File: src/rtl/nsc_pkg.sv
// Shared types for the nibble-serial comparator: FSM states, one-hot result
// encoding and the cascade-input resolver.
package nsc_pkg;

    typedef enum logic [1:0] {
        IDLE = 2'd0,
        RUN  = 2'd1,
        DONE = 2'd2
    } state_e;

    localparam logic [2:0] RES_LT = 3'b100;
    localparam logic [2:0] RES_EQ = 3'b010;
    localparam logic [2:0] RES_GT = 3'b001;

    // casc = {li, ei, gi}; ei outranks gi, which outranks li.
    function automatic logic [2:0] cascade_res(input logic [2:0] casc);
        logic [2:0] res;
        if (casc[1]) begin
            res = RES_EQ;
        end else if (casc[0]) begin
            res = RES_GT;
        end else if (casc[2]) begin
            res = RES_LT;
        end else begin
            res = RES_EQ;
        end
        return res;
    endfunction

endpackage

File: src/rtl/nibble_cmp4.sv
// Combinational 4-bit unsigned magnitude compare with one-hot L/E/G outputs.
module nibble_cmp4 (
    input  logic [3:0] a,
    input  logic [3:0] b,
    output logic       l,
    output logic       e,
    output logic       g
);

    always_comb begin
        l = (a < b);
        e = (a == b);
        g = (a > b);
    end

endmodule

File: src/rtl/nibble_serial_comparator.sv
// Sequential wide-operand magnitude comparator walking 4-bit nibbles MSB-first.
// Optional build macro NSC_EARLY_EXIT_EN finishes on the first unequal nibble.
module nibble_serial_comparator
    import nsc_pkg::*;
#(
    parameter int unsigned WIDTH = 16
) (
    input  logic             clk,
    input  logic             rst_n,
    input  logic             in_valid,
    output logic             in_ready,
    input  logic [WIDTH-1:0] a,
    input  logic [WIDTH-1:0] b,
    input  logic             li,
    input  logic             ei,
    input  logic             gi,
    output logic             out_valid,
    input  logic             out_ready,
    output logic             lt,
    output logic             eq,
    output logic             gt
);

    localparam int unsigned NNIB = WIDTH / 4;
    localparam int unsigned IW   = (NNIB > 1) ? $clog2(NNIB) : 1;

    state_e          state_q, state_d;
    logic [WIDTH-1:0] a_q, a_d, b_q, b_d;
    logic [2:0]      casc_q, casc_d;
    logic [IW-1:0]   idx_q, idx_d;
    logic            issuing_q, issuing_d;
    logic            nib_vld_q, nib_vld_d;
    logic            nib_last_q, nib_last_d;
    logic [2:0]      nib_res_q, nib_res_d;
    logic [2:0]      run_q, run_d;
    logic [2:0]      res_q, res_d;

    logic [3:0]      nib_a, nib_b;
    logic            cmp_l, cmp_e, cmp_g;
    logic [2:0]      upd;

    assign nib_a = a_q[4*int'(idx_q) +: 4];
    assign nib_b = b_q[4*int'(idx_q) +: 4];

    nibble_cmp4 u_cmp (
        .a (nib_a),
        .b (nib_b),
        .l (cmp_l),
        .e (cmp_e),
        .g (cmp_g)
    );

    // The slice result is registered before it folds into the running result,
    // so each nibble is consumed one cycle after it is selected.
    always_comb begin
        state_d    = state_q;
        a_d        = a_q;
        b_d        = b_q;
        casc_d     = casc_q;
        idx_d      = idx_q;
        issuing_d  = issuing_q;
        nib_vld_d  = nib_vld_q;
        nib_last_d = nib_last_q;
        nib_res_d  = nib_res_q;
        run_d      = run_q;
        res_d      = res_q;
        upd        = (run_q == RES_EQ) ? nib_res_q : run_q;

        unique case (state_q)
            IDLE: begin
                if (in_valid) begin
                    a_d       = a;
                    b_d       = b;
                    casc_d    = {li, ei, gi};
                    idx_d     = IW'(NNIB - 1);
                    issuing_d = 1'b1;
                    nib_vld_d = 1'b0;
                    run_d     = RES_EQ;
                    state_d   = RUN;
                end
            end
            RUN: begin
                nib_vld_d  = issuing_q;
                nib_last_d = (idx_q == '0);
                nib_res_d  = {cmp_l, cmp_e, cmp_g};
                if (issuing_q) begin
                    if (idx_q == '0) begin
                        issuing_d = 1'b0;
                    end else begin
                        idx_d = idx_q - 1'b1;
                    end
                end
                if (nib_vld_q) begin
                    run_d = upd;
                    if (nib_last_q) begin
                        res_d   = (upd == RES_EQ) ? cascade_res(casc_q) : upd;
                        state_d = DONE;
                    end
`ifdef NSC_EARLY_EXIT_EN
                    else if (upd != RES_EQ) begin
                        res_d   = upd;
                        state_d = DONE;
                    end
`endif
                end
            end
            DONE: begin
                if (out_ready) begin
                    res_d   = '0;
                    state_d = IDLE;
                end
            end
            default: begin
                res_d   = '0;
                state_d = IDLE;
            end
        endcase
    end

    always_ff @(posedge clk) begin
        if (!rst_n) begin
            state_q    <= IDLE;
            a_q        <= '0;
            b_q        <= '0;
            casc_q     <= '0;
            idx_q      <= '0;
            issuing_q  <= 1'b0;
            nib_vld_q  <= 1'b0;
            nib_last_q <= 1'b0;
            nib_res_q  <= '0;
            run_q      <= RES_EQ;
            res_q      <= '0;
        end else begin
            state_q    <= state_d;
            a_q        <= a_d;
            b_q        <= b_d;
            casc_q     <= casc_d;
            idx_q      <= idx_d;
            issuing_q  <= issuing_d;
            nib_vld_q  <= nib_vld_d;
            nib_last_q <= nib_last_d;
            nib_res_q  <= nib_res_d;
            run_q      <= run_d;
            res_q      <= res_d;
        end
    end

    // Held low through reset, even after the first reset edge lands in IDLE.
    assign in_ready  = rst_n && (state_q == IDLE);
    assign out_valid = (state_q == DONE);
    assign lt        = res_q[2];
    assign eq        = res_q[1];
    assign gt        = res_q[0];

endmodule

File: config.mk
export PLATFORM = asap7
export DESIGN_NAME = nibble_serial_comparator
export DESIGN_NICKNAME = d
export VERILOG_FILES = /design/src/rtl/nsc_pkg.sv /design/src/rtl/nibble_cmp4.sv /design/src/rtl/nibble_serial_comparator.sv
export SDC_FILE = /design/constraint.sdc
export NUM_CORES = 1
export LEC_CHECK = 0
export BUFFER_PORTS_ARGS = -buffer_cell BUFx3_ASAP7_75t_R
export CORE_UTILIZATION = 40
export CORNER = BC
export CTS_CLUSTER_SIZE = 12
export DETAILED_ROUTE_END_ITERATION = 16
export PLACE_DENSITY = 0.68
export SLEW_MARGIN = 0
export SYNTH_ARGS = -nofsm -noshare
export SYNTH_HDL_FRONTEND = slang
export SYNTH_SLANG_ARGS = --single-unit
export TNS_END_PERCENT = 5
File: constraint.sdc
# times in ps, capacitances in fF
create_clock -name clk -period 530 [get_ports clk]
set_input_delay 26.5 -clock clk [delete_from_list [all_inputs] [get_ports clk]]
set_output_delay 26.5 -clock clk [all_outputs]
set_load 10 [all_outputs]
After elaboration in Yosys (flattened, before gate mapping):

Index checks and enable logic that the tools add are counted.

* register bits: 51
* bits in latches: 0
* bits in writable memories: 0
* bits in read-only memories: 0
* input port bits: 39
* output and inout port bits: 5
* word-level logic and storage cells: 65
* memories kept: 0

* add/sub/neg operators: 1
* multiply operators: 0
* div/mod/pow operators: 0
* magnitude comparators: 2
* equal/unequal tests: 11
* shift-type cells: 2
* mux-type cells: 27
* bitwise gates (word level): 1
* reductions and logical operators: 10

Operators with widths (count)
* $shiftx A16 B5 Y4: 2
* $mux W3: 10
* $mux W2: 7
* $reduce_and A4 Y1: 3
* $ne A2 B2 Y1 const B: 5
* $pmux W3 S3: 1
* $eq A3 B2 Y1 const B: 2
* $pmux W2 S3: 1
* $pmux W3 S2: 1
* $eq A4 B4 Y1: 1
* $gt A4 B4 Y1: 1
* $logic_not A2 Y1: 2
* $lt A4 B4 Y1: 1
* $mux W1: 4
* $pmux W1 S2: 2
* $pmux W2 S2: 1
* $reduce_and A2 Y1: 2
* $reduce_and A3 Y1: 1
* $eq A2 B1 Y1 const B: 1
* $eq A2 B2 Y1 const B: 1
* $ne A2 B1 Y1 const B: 1
* $reduce_bool A2 Y1: 1
* $sub A2 B1 Y2 const B: 1
* $logic_and A1 B1 Y1: 1
* $not A1 Y1: 1

Logic depth before layout (Yosys ltp):

Gate-level depths: netlist of run 1.

* depth after elaboration: 7
* depth in mapped cells: 8
* gate-level depth less buffers: 6

Modules after synthesis:

Synthesis of run 1 repeated with hierarchy kept, for this count alone.

* cell total of the unflattened synthesis: 301
* area total of the unflattened synthesis: 38.637 µm²

Modules (own cells, without submodules)
* nibble_serial_comparator: instances 1, cells each 283, area an instance 36.712 µm², seq. area each 14.872 µm²
* nibble_cmp4: instances 1, cells each 18, area an instance 1.925 µm², seq. area each 0.000 µm²

Worst setup path before layout of run 1:

Ideal clock, no wire load.

* kind: register -> register
* from: register idx_q[1]
* to: register nib_res_q[0]
* library setup time: 10.1 ps
* arrival time: 198.1 ps
* required time: 519.9 ps
* setup slack: 321.8 ps
* stages on the path, launching flop included: 8
* path buffers: 1
* period minus slack after synthesis: 208.2 ps
* cell sequence: DFFHQNx1 > BUFx12f > NAND2x1 > OA211x2 > OA211x2 > OR4x1 > OA31x2 > AO33x2

* cells in the longest elaborated chain, start to end: 2
* elaborated cells between the ends (all ways): 3
* those cells by class: 1 x order compare; 2 x shift

RTL lines
* start: declaration: RTL line nibble_serial_comparator.sv:30 `logic [IW-1:0] idx_q, idx_d;`
* start signal: assignment: RTL line nibble_serial_comparator.sv:138 `idx_q <= idx_d;`
* $shiftx A16 B5 Y4 (on tied branches): RTL line nibble_serial_comparator.sv:42, nibble_serial_comparator.sv:43
* $gt A4 B4 Y1 (*): RTL line nibble_cmp4.sv:13 `g = (a > b);`
* end signal: assignment: RTL line nibble_serial_comparator.sv:142 `nib_res_q <= nib_res_d;`
* end: declaration: RTL line nibble_serial_comparator.sv:34 `logic [2:0] nib_res_q, nib_res_d;`

Mark *: on every way between the ends. The rest lies on a longest branch, timed or not.
A chain may end at the register's enable or synchronous reset.

Worst setup path after layout of run 1:

* from: register state_q[1]
* to: register b_q[14]

* cells in the longest elaborated chain, start to end: 2

RTL lines
* start: declaration: RTL line nibble_serial_comparator.sv:27 `state_e state_q, state_d;`
* start signal: assignment: RTL line nibble_serial_comparator.sv:134 `state_q <= state_d;`
* $logic_not A2 Y1: RTL line nibble_serial_comparator.sv:69 `unique case (state_q)`
* $reduce_and A2 Y1 (no source line)
* end signal: assignment: RTL line nibble_serial_comparator.sv:124 `b_q <= '0;`
* end signal: assignment: RTL line nibble_serial_comparator.sv:136 `b_q <= b_d;`
* end: declaration: RTL line nibble_serial_comparator.sv:28 `logic [WIDTH-1:0] a_q, a_d, b_q, b_d;`

Every way passes these cells.

==> results_dict.tcl, run 1 <==
set metrics [dict create \
    row_count 35 \
    place.gp.congestion 0.530 \
    drtPass1Iterations 3 \
    end_kind "flop" \
    ys_types 30 \
    status "finished clean" \
    synth_top_area_share_pct 39.7 \
    critPathMaxStageDelay_ps 81 \
    drt-wirelength-per-cell_um 1.50 \
    hp-class "input port to flop" \
    grt_pass1_wl_um 1050 \
    htree_levels 2 \
    worst_r2r_path_depth 5 \
    syn-mean-instance-area_um2 0.133 \
    die_x_um 11.7 \
    clkLatencyLatePin_ps 43 \
    syn_nets 321 \
    cts.root.buffer_cell "BUFx2" \
    io_buffers 43 \
    post-route-period-util_pct 53.0 \
    comb_power_share_pct 24.5 \
    crit_path_end "b_q[14]$_SDFFE_PN0P_" \
    cpMaxStageDelayCell "OR3x2" \
    startpoint "state_q[1]$_SDFFE_PN0P_" \
    peakVddDrop_mv 1.78 \
    grt_max_degree 48 \
    core_um2 90.8 \
    path_cells "INVx1, OR3x2, BUFx3, NAND2x1, OA211x2" \
    place_ws_ps 251 \
    hold_viol_final 0 \
    crit_fanout 47 \
    synth.area.top_cells "DFFHQNx1 40%, OA211x2 16%, NAND2x1 12%, INVx1 3.4%, AO211x2 3.1%" \
    vias 2617 \
    yosys_warnings 1 \
    finClkSkew_ps 4.67 \
    setup_tns_ps 0 \
    route.antenna.remaining_nets 0 \
    pwr-share-clk_pct 23.7 \
    die_y_um 11.7 \
    slew-limit-headroom_pct 41.8 \
    synth_commonest_cells "52 x OA211x2, 51 x DFFHQNx1, 51 x NAND2x1" \
    timing.rr.end "b_q[14]$_SDFFE_PN0P_" \
    cts_tree "done" \
    finalSetupViolCount 0 \
    seq_area_frac_synth_pct 39.7 \
    route.detailed.drc 0 \
    slew_violations 0 \
    synthesis.area_um2 37.5 \
    ctsLongestPathBuffers 2 \
    vias_per_cell 6.25 \
    maxCapViolCount 0 \
    fp.dieArea_um2 136 \
    layout-drive-gt1-share_pct 47.3 \
    fin_nets 387 \
    numCtsBuffers 5 \
    ys_async_sr_fraction_pct 0 \
    start_util_pct 41.3 \
    regToRegSetupSlack_ps 249 \
    overflow 0 \
    worstMarginPinSlew_ps 186 \
    post-route-util_pct 49.5 \
    critical_path_class "flop to flop" \
    clk_pin_slew_ps 33 \
    cp_data_required_time_ps 564 \
    hpwl_um 436 \
    startpoint_type "flop" \
    power.switching_w 0.0000925 \
    synthFlopType "DFFHQNx1" \
    p_int_w 0.000237 \
    finalPower_w 0.000329 \
    leakage_nw 27.3 \
    io_pins 44 \
    yosysMostFrequentCell "OA211x2" \
    critPathArrivalTime_ps 315 \
    routed_wl_um 627 \
    p_per_area_nw_per_um2 7320 \
    ys_ff_latch 51 \
    holdWs_ps 5.56 \
    sw_frac_of_total_pct 28.1 \
    grt_pass1_vias 2483 \
    synth_cells 282 \
    fmax_ghz 3.56 \
    area_growth_syn_to_layout_pct 19.9 \
    cts_sinks 51 \
    grt_usage_pct 5.68 \
    p_seq_share_pct 51.8 \
    rsz0062_at_grt "no" \
    drt_iter0_drc 37 \
    diodes 0 \
    layout_setup_ws_ps 249 \
    rr_startpoint "state_q[1]$_SDFFE_PN0P_" \
    min_period_ps 281 \
    yosys.area.top_type "DFFHQNx1" \
]
==> power by group through the flow <==
stage | registers (W) | logic, W | clock network [W]
after floorplan | 0.000171 | 0.0000677 | 0
after global routing | 0.000172 | 0.0000847 | 0.0000829
after CTS | 0.000171 | 0.0000788 | 0.0000801
after global placement | 0.000176 | 0.0000746 | 0
final | 0.000171 | 0.0000806 | 0.0000782
after detailed placement | 0.000176 | 0.0000749 | 0
==> state kept, by name, indices dropped and copies added, names as in the netlist <==
name and flops:
res_q 3, a_q 16, casc_q 3, issuing_q 1
run_q 3, nib_vld_q 1, state_q 2, nib_last_q 1
b_q 16, idx_q 2, nib_res_q 3
==> metrics by stage <==
step / std cells / cell area (µm²)
2_1_floorplan: 282 / 37.5
3_3_place_gp: 376 / 41.6
3_5_place_dp: 376 / 41.6
4_1_cts: 406 / 44.0
5_1_grt: 419 / 45.0
6_report: 419 / 45.0
==> critical path: cells and delay by family (launching register included) <==
family / cells / cell delay (ps)
flops: 1 / 64
compound gates: 1 / 21
simple gates: 2 / 96
buf+inv: 2 / 79
==> cell families (layout without fill, tap and decap cells) <==
group           after synthesis  count (layout)  share of synthesized area [%]
simple gates                 89              89                           21.3
flops                        51              51                           39.7
compound gates               89              89                           29.5
fa+ha+maj                     1               1                          0.350
xor+xnor                      2               2                          0.855
buf+inv                      50             117                           8.32
==> per-layer routing <==
metal | global-route usage (%) | wire (µm) | vias up | share of wire [%]
M1 | - | - | 1113 | -
M2 | 12.7 | 265 | 1389 | 42
M3 | 10.8 | 289 | 95 | 46
M4 | 2.57 | 48 | 20 | 7.7
M5 | 1.62 | 23 | 0 | 3.7
M6 | 0 | 0 | 0 | 0
M7 | 0 | 0 | - | 0
==> final cells by class <==
type | count | area, µm²
multi-input cells | 181 | 19.5
flip-flops and latches | 51 | 14.9
repair buffers | 79 | 6.40
clock buffers | 7 | 0.714
fillers | 463 | 45.9
well taps | 70 | 2.04
clock inverters | 1 | 0.0729
inverters | 30 | 1.36
==> cell usage in the layout (no fill, tap or decap), drive strengths merged <==
cell type | synthesis | layout
NAND2 | 51 | 51
NOR2 | 7 | 7
AOI21 | 5 | 5
AOI211 | 4 | 4
AO21 | 12 | 12
OA31 | 1 | 1
OR2 | 3 | 3
AND4 | 1 | 1
AO33 | 1 | 1
OA21 | 3 | 3
DFFHQN | 51 | 51
OR3 | 8 | 8
INV | 30 | 31
OR4 | 4 | 4
AOI221 | 1 | 1
MAJ | 1 | 1
OA211 | 52 | 52
AO221 | 1 | 1
AND5 | 1 | 1
XNOR2 | 2 | 2
AND2 | 8 | 8
OAI21 | 4 | 4
AND3 | 6 | 6
AO211 | 5 | 5
BUF | 20 | 86
==> worst min path at each step <==
stage                              startpoint                   endpoint  cells past startpoint
floorplan                                a[0]        a_q[0]$_SDFFE_PN0P_                      1
global placement    nib_res_q[1]$_SDFFE_PN0P_  nib_res_q[1]$_SDFFE_PN0P_                      1
detailed placement  nib_res_q[1]$_SDFFE_PN0P_  nib_res_q[1]$_SDFFE_PN0P_                      1
CTS                                      b[7]        b_q[7]$_SDFFE_PN0P_                      2
global route                         in_valid     issuing_q$_SDFFE_PN0P_                      3
finish                               in_valid     issuing_q$_SDFFE_PN0P_                      3
==> repair_timing <==
item / in CTS / in global routing
setup buffers: 0 / 0
hold endpoints to repair: 22 / 13
hold buffers: 22 / 13
gates resized for setup: 0 / 0
(Power assumes the default switching activity.)
==> run 2, diff against run 1 <==
PLACE_DENSITY = 0.7   (was 0.68)
clock period = 245 ps   (was 530 ps; I/O delays follow)
==> run 2 against run 1 <==
Count of clock-buffer cells in the layout shrank 2. Highest routed layer unchanged. Sequential power grew 110%. Combinational power grew 150%. Register-to-register slack lost 230 ps. Clock skew grew 1.2 ps. Non-clock buffer count grew 46. Cell area grew 7.7%. Flip-flop and latch count is the same. Clock power grew 96%. Sequential share of layout area shrank 2.4 points.
==> results_dict.tcl, run 2 (synthesis results as in run 1) <==
set metrics [dict create \
    status "finished clean" \
    regToRegSetupSlack_ps 20 \
    slew_violations 0 \
    cts_sinks 51 \
    finalPower_w 0.000714 \
    io_pins 44 \
    fp.dieArea_um2 136 \
    setup_tns_ps 0 \
    startpoint_type "flop" \
    numCtsBuffers 5 \
    worstMarginPinSlew_ps 69.1 \
    rr_startpoint "idx_q[1]$_SDFFE_PN0P_" \
    slew-limit-headroom_pct 78.4 \
    clk_pin_slew_ps 37 \
    hold_viol_final 0 \
    grt_usage_pct 6.74 \
    route.detailed.drc 0 \
    fin_nets 433 \
    whs_path_depth 4 \
    leakage_nw 29.8 \
    min_period_ps 225 \
    cts_resized 0 \
    io_buffers 43 \
    min_to "issuing_q$_SDFFE_PN0P_" \
    routed_wl_um 716 \
    die_x_um 11.7 \
    grt_pass1_vias 2805 \
    post-route-period-util_pct 92.0 \
    mostFrequentLayoutCells "77 x BUFx2, 52 x OA211x2, 51 x NAND2x1, 51 x DFFHQNx1, 51 x BUFx3" \
    cts_tree "done" \
    stdcell_area_um2 48.4 \
    hold_start "in_valid" \
    reg.largest.list "a_q (16), b_q (16)" \
    fmax_ghz 4.44 \
    worst_r2r_path_depth 8 \
    core_um2 90.8 \
    finClkSkew_ps 5.88 \
    peakVddDrop_mv 4.06 \
    die_y_um 11.7 \
    vias 2862 \
    start_util_pct 41.3 \
    drt_iter0_drc 95 \
    critical_path_class "flop to flop" \
    drtPass1Iterations 3 \
    end_kind "flop" \
    place_area_um2 42.5 \
    diodes 0 \
    ctsLongestPathBuffers 2 \
    drt-wirelength-per-cell_um 1.54 \
    critPathArrivalTime_ps 268 \
    rsz0062_at_grt "no" \
    area_growth_syn_to_layout_pct 29.2 \
    final_common_cell "BUFx2" \
    finalSetupViolCount 0 \
    layout-drive-gt1-share_pct 53.4 \
    vias_per_cell 6.15 \
    cp_data_required_time_ps 288 \
    cts.root.buffer_cell "BUFx2" \
    overflow 0 \
    htree_levels 2 \
    maxCapViolCount 0 \
    hpwl_um 477 \
    place.gp.congestion 0.541 \
    row_count 35 \
    grt_max_degree 47 \
    clkLatencyLatePin_ps 46 \
    grt_pass1_wl_um 1220 \
    crit_fanout 10 \
    timing.rr.end "nib_res_q[0]$_SDFFE_PN0P_" \
    route.antenna.remaining_nets 0 \
    hp-class "input port to flop" \
    p_per_area_nw_per_um2 14700 \
]
[run 2: metal layers]
| metal | global-route usage, % | vias to the layer above | part of all wire [%] | wire (µm) |
|---|---|---|---|---|
| M7 | 0 | - | 0 | 0 |
| M6 | 0 | 0 | 0 | 0 |
| M5 | 1.68 | 0 | 2.8 | 20 |
| M4 | 2.48 | 22 | 7.5 | 54 |
| M3 | 13.9 | 121 | 49 | 350 |
| M2 | 14.6 | 1514 | 41 | 290 |
| M1 | - | 1205 | - | - |
[run 2: worst max-delay path, cell delays in order, from the launching register on]
cell and delay [ps]:
DFFHQNx1 58, BUFx6f 23, BUFx3 21, NAND2x1 7
OA211x2 26, NOR2x1 13, XNOR2x2 27, OA31x2 18
AO33x2 28
[run 2: layout make-up]
class                           count  area [µm²]
Timing Repair Buffer              125        10.0
Clock buffer                        5       0.365
Tap cell                           70        2.04
Clock inverter                      3       0.292
Inverter                           30        1.36
Fill cell                         480        42.4
Multi-Input combinational cell    181        19.5
Sequential cell                    51        14.9
[run 2: how the worst max path moves through the flow]
stage / to / depth (start not counted) / slack, ps / startpoint
final: nib_res_q[0]$_SDFFE_PN0P_ / 8 / 20 / idx_q[1]$_SDFFE_PN0P_
after global routing: nib_res_q[0]$_SDFFE_PN0P_ / 8 / 15 / idx_q[1]$_SDFFE_PN0P_
after CTS: nib_res_q[0]$_SDFFE_PN0P_ / 8 / 23 / idx_q[1]$_SDFFE_PN0P_
after detailed placement: nib_res_q[0]$_SDFFE_PN0P_ / 8 / 22 / idx_q[1]$_SDFFE_PN0P_
after global placement: nib_res_q[0]$_SDFFE_PN0P_ / 8 / 24 / idx_q[1]$_SDFFE_PN0P_
after floorplan: nib_res_q[0]$_SDFFE_PN0P_ / 7 / 37 / idx_q[1]$_SDFFE_PN0P_
[run 2: per-stage QoR]
step                hold slack [ps]  worst slack (ps)  std cells  util (%)
finish                        0.628              19.7        465      53.3
global route                  0.196              14.5        465      53.3
CTS                           0.549              22.6        465      53.3
detailed placement             33.9              21.5        385      46.8
global placement               33.8              24.2        385      46.8
floorplan                      23.3              36.8        282         -
[run 2: power by group]
| part | leakage [nW] | switching [W] | internal [W] |
|---|---|---|---|
| clock | 0.446 | 0.000114 | 0.0000390 |
| sequential | 8.20 | 0.0000214 | 0.000341 |
| combinational | 21.1 | 0.0000840 | 0.000114 |
[run 2: timing repair]
action / in CTS / in global routing
endpoints found under the hold margin: 39 / 0
hold buffers: 72 / 0
setup endpoints to repair: 0 / 0
setup buffers: 0 / 0
==> run 3, diff against run 2 <==
PLACE_DENSITY = 0.62   (was 0.7)
==> run 3 against run 2 <==
Largest cell class unchanged. Sequential power is essentially flat. Register-to-register slack gained 14 ps. Clock skew shrank 1.9 ps. Highest routed layer unchanged. Critical endpoint unchanged. Flip-flop and latch count is the same. Utilization is essentially flat. Count of clock-buffer cells in the layout grew 2. Final cell count shrank 0.43%. Sequential share of layout area is essentially flat. Die area is the same.
==> results_dict.tcl, run 3 (synthesis results as in run 1) <==
set metrics [dict create \
    rr_startpoint "idx_q[1]$_SDFFE_PN0P_" \
    die_x_um 11.7 \
    overflow 0 \
    slew-limit-headroom_pct 75.3 \
    critPathMaxStageDelay_ps 43 \
    cp_data_required_time_ps 286 \
    min_period_ps 212 \
    numCtsBuffers 5 \
    crit_fanout 13 \
    postCtsSetupBuffers 0 \
    place.gp.congestion 0.525 \
    clk_pin_slew_ps 33 \
    mostFrequentLayoutCells "77 x BUFx2, 52 x OA211x2, 51 x NAND2x1, 51 x DFFHQNx1, 50 x BUFx3" \
    finalSetupViolCount 0 \
    diodes 0 \
    route.antenna.remaining_nets 0 \
    io_buffers 43 \
    cpMaxStageDelayCell "DFFHQNx1" \
    drt-m2-wl_um 284 \
    routed_wl_um 688 \
    row_count 35 \
    core_um2 90.8 \
    cts_sinks 51 \
    vias_per_cell 6.11 \
    path_cells "BUFx3, AND2x2, AO211x2, OA211x2, OR4x1, OA31x2, AO33x2" \
    die_y_um 11.7 \
    setup_tns_ps 0 \
    slew_violations 0 \
    startpoint_type "flop" \
    worst_r2r_path_depth 7 \
    finalPower_w 0.000723 \
    fmax_ghz 4.73 \
    drt-wirelength-per-cell_um 1.49 \
    worstMarginPinSlew_ps 79.1 \
    grt_max_degree 47 \
    io_pins 44 \
    wl_m4_um 45 \
    drtPass1Iterations 3 \
    finClkSkew_ps 3.94 \
    grt_usage_pct 6.24 \
    hpwl_um 466 \
    route.detailed.drc 0 \
    p_per_area_nw_per_um2 14900 \
    layout-drive-gt1-share_pct 53.2 \
    wl_m3_um 338 \
    peakVddDrop_mv 3.99 \
    rsz0062_at_grt "no" \
    drt_iter0_drc 61 \
    area_growth_syn_to_layout_pct 29.1 \
    fin_nets 432 \
    grt_pass1_vias 2749 \
    hp-class "input port to flop" \
    leakage_nw 29.8 \
    cts_tree "done" \
    regToRegSetupSlack_ps 33 \
    grt_pass1_wl_um 1140 \
    timing.rr.end "nib_res_q[0]$_SDFFE_PN0P_" \
    critPathArrivalTime_ps 253 \
    min_to "issuing_q$_SDFFE_PN0P_" \
    post-route-period-util_pct 86.3 \
    cts.root.buffer_cell "BUFx2" \
    maxCapViolCount 0 \
    final_common_cell "BUFx2" \
    vias 2831 \
    clkLatencyLatePin_ps 42 \
    status "finished clean" \
    reg.largest.list "a_q (16), b_q (16)" \
    hold_start "in_valid" \
    critical_path_class "flop to flop" \
    htree_levels 2 \
    start_util_pct 41.3 \
    fp.dieArea_um2 136 \
    cts_resized 0 \
    hold_viol_final 0 \
    ctsLongestPathBuffers 2 \
    whs_path_depth 4 \
    end_kind "flop" \
]
==> run 3: cell count changes in the layout (fill, tap and decap cells not counted), sizes merged <==
cell,previous run,this run
BUF,130,131
INV,33,30
==> run 3: worst max path at each step <==
stage,to,cells past startpoint,from
global route,nib_res_q[0]$_SDFFE_PN0P_,7,idx_q[1]$_SDFFE_PN0P_
floorplan,nib_res_q[0]$_SDFFE_PN0P_,7,idx_q[1]$_SDFFE_PN0P_
finish,nib_res_q[0]$_SDFFE_PN0P_,7,idx_q[1]$_SDFFE_PN0P_
detailed placement,nib_res_q[0]$_SDFFE_PN0P_,7,idx_q[1]$_SDFFE_PN0P_
global placement,nib_res_q[0]$_SDFFE_PN0P_,7,idx_q[1]$_SDFFE_PN0P_
CTS,nib_res_q[0]$_SDFFE_PN0P_,7,idx_q[1]$_SDFFE_PN0P_
==> run 3: worst max-delay path, delay by kind of cell (launching register included) <==
family	cells	cell delay, ps
AOI/OAI and AO/OA	4	94
and+or+nand+nor	2	48
DFF	1	43
buffers and inverters	1	26
==> run 3: final cells by class <==
| class | instances | area [µm²] |
|---|---|---|
| inverter | 30 | 1.36 |
| tap | 70 | 2.04 |
| fill | 500 | 42.4 |
| multi-input combinational | 181 | 19.5 |
| timing repair buffer | 124 | 9.91 |
| sequential | 51 | 14.9 |
| clock buffer | 7 | 0.714 |
==> run 3: timing repair <==
item,in CTS,in global routing
endpoints found under the hold margin,38,0
setup endpoints to repair,0,0
hold buffers,72,0
==> run 3: where the power goes <==
part	switching, W	leakage (nW)	internal, W	total, W
combinational	0.0000841	21.0	0.000114	0.000198
clock	0.0000987	0.533	0.0000656	0.000164
sequential	0.0000202	8.20	0.000341	0.000361
total	0.000203	29.8	0.000520	0.000723
==> run 3: metrics by stage <==
step                setup WS, ps  hold slack (ps)  utilization (%)  area (µm²)  cells
floorplan                   36.8             23.3                -        37.5    282
global placement            31.5             33.8             46.7        42.5    384
detailed placement          30.6             33.9             46.7        42.5    384
CTS                         33.0             3.09             53.3        48.4    463
global route                28.2             2.69             53.3        48.4    463
finish                      33.5             4.01             53.3        48.4    463
==> run 3: metal layers <==
metal / vias up / global-route usage (%) / part of all wire [%]
M1: 1202 / - / -
M2: 1509 / 13.7 / 41
M3: 97 / 12.8 / 49
M4: 23 / 2.34 / 6.5
M5: 0 / 1.50 / 2.9
M6: 0 / 0 / 0
M7: - / 0 / 0
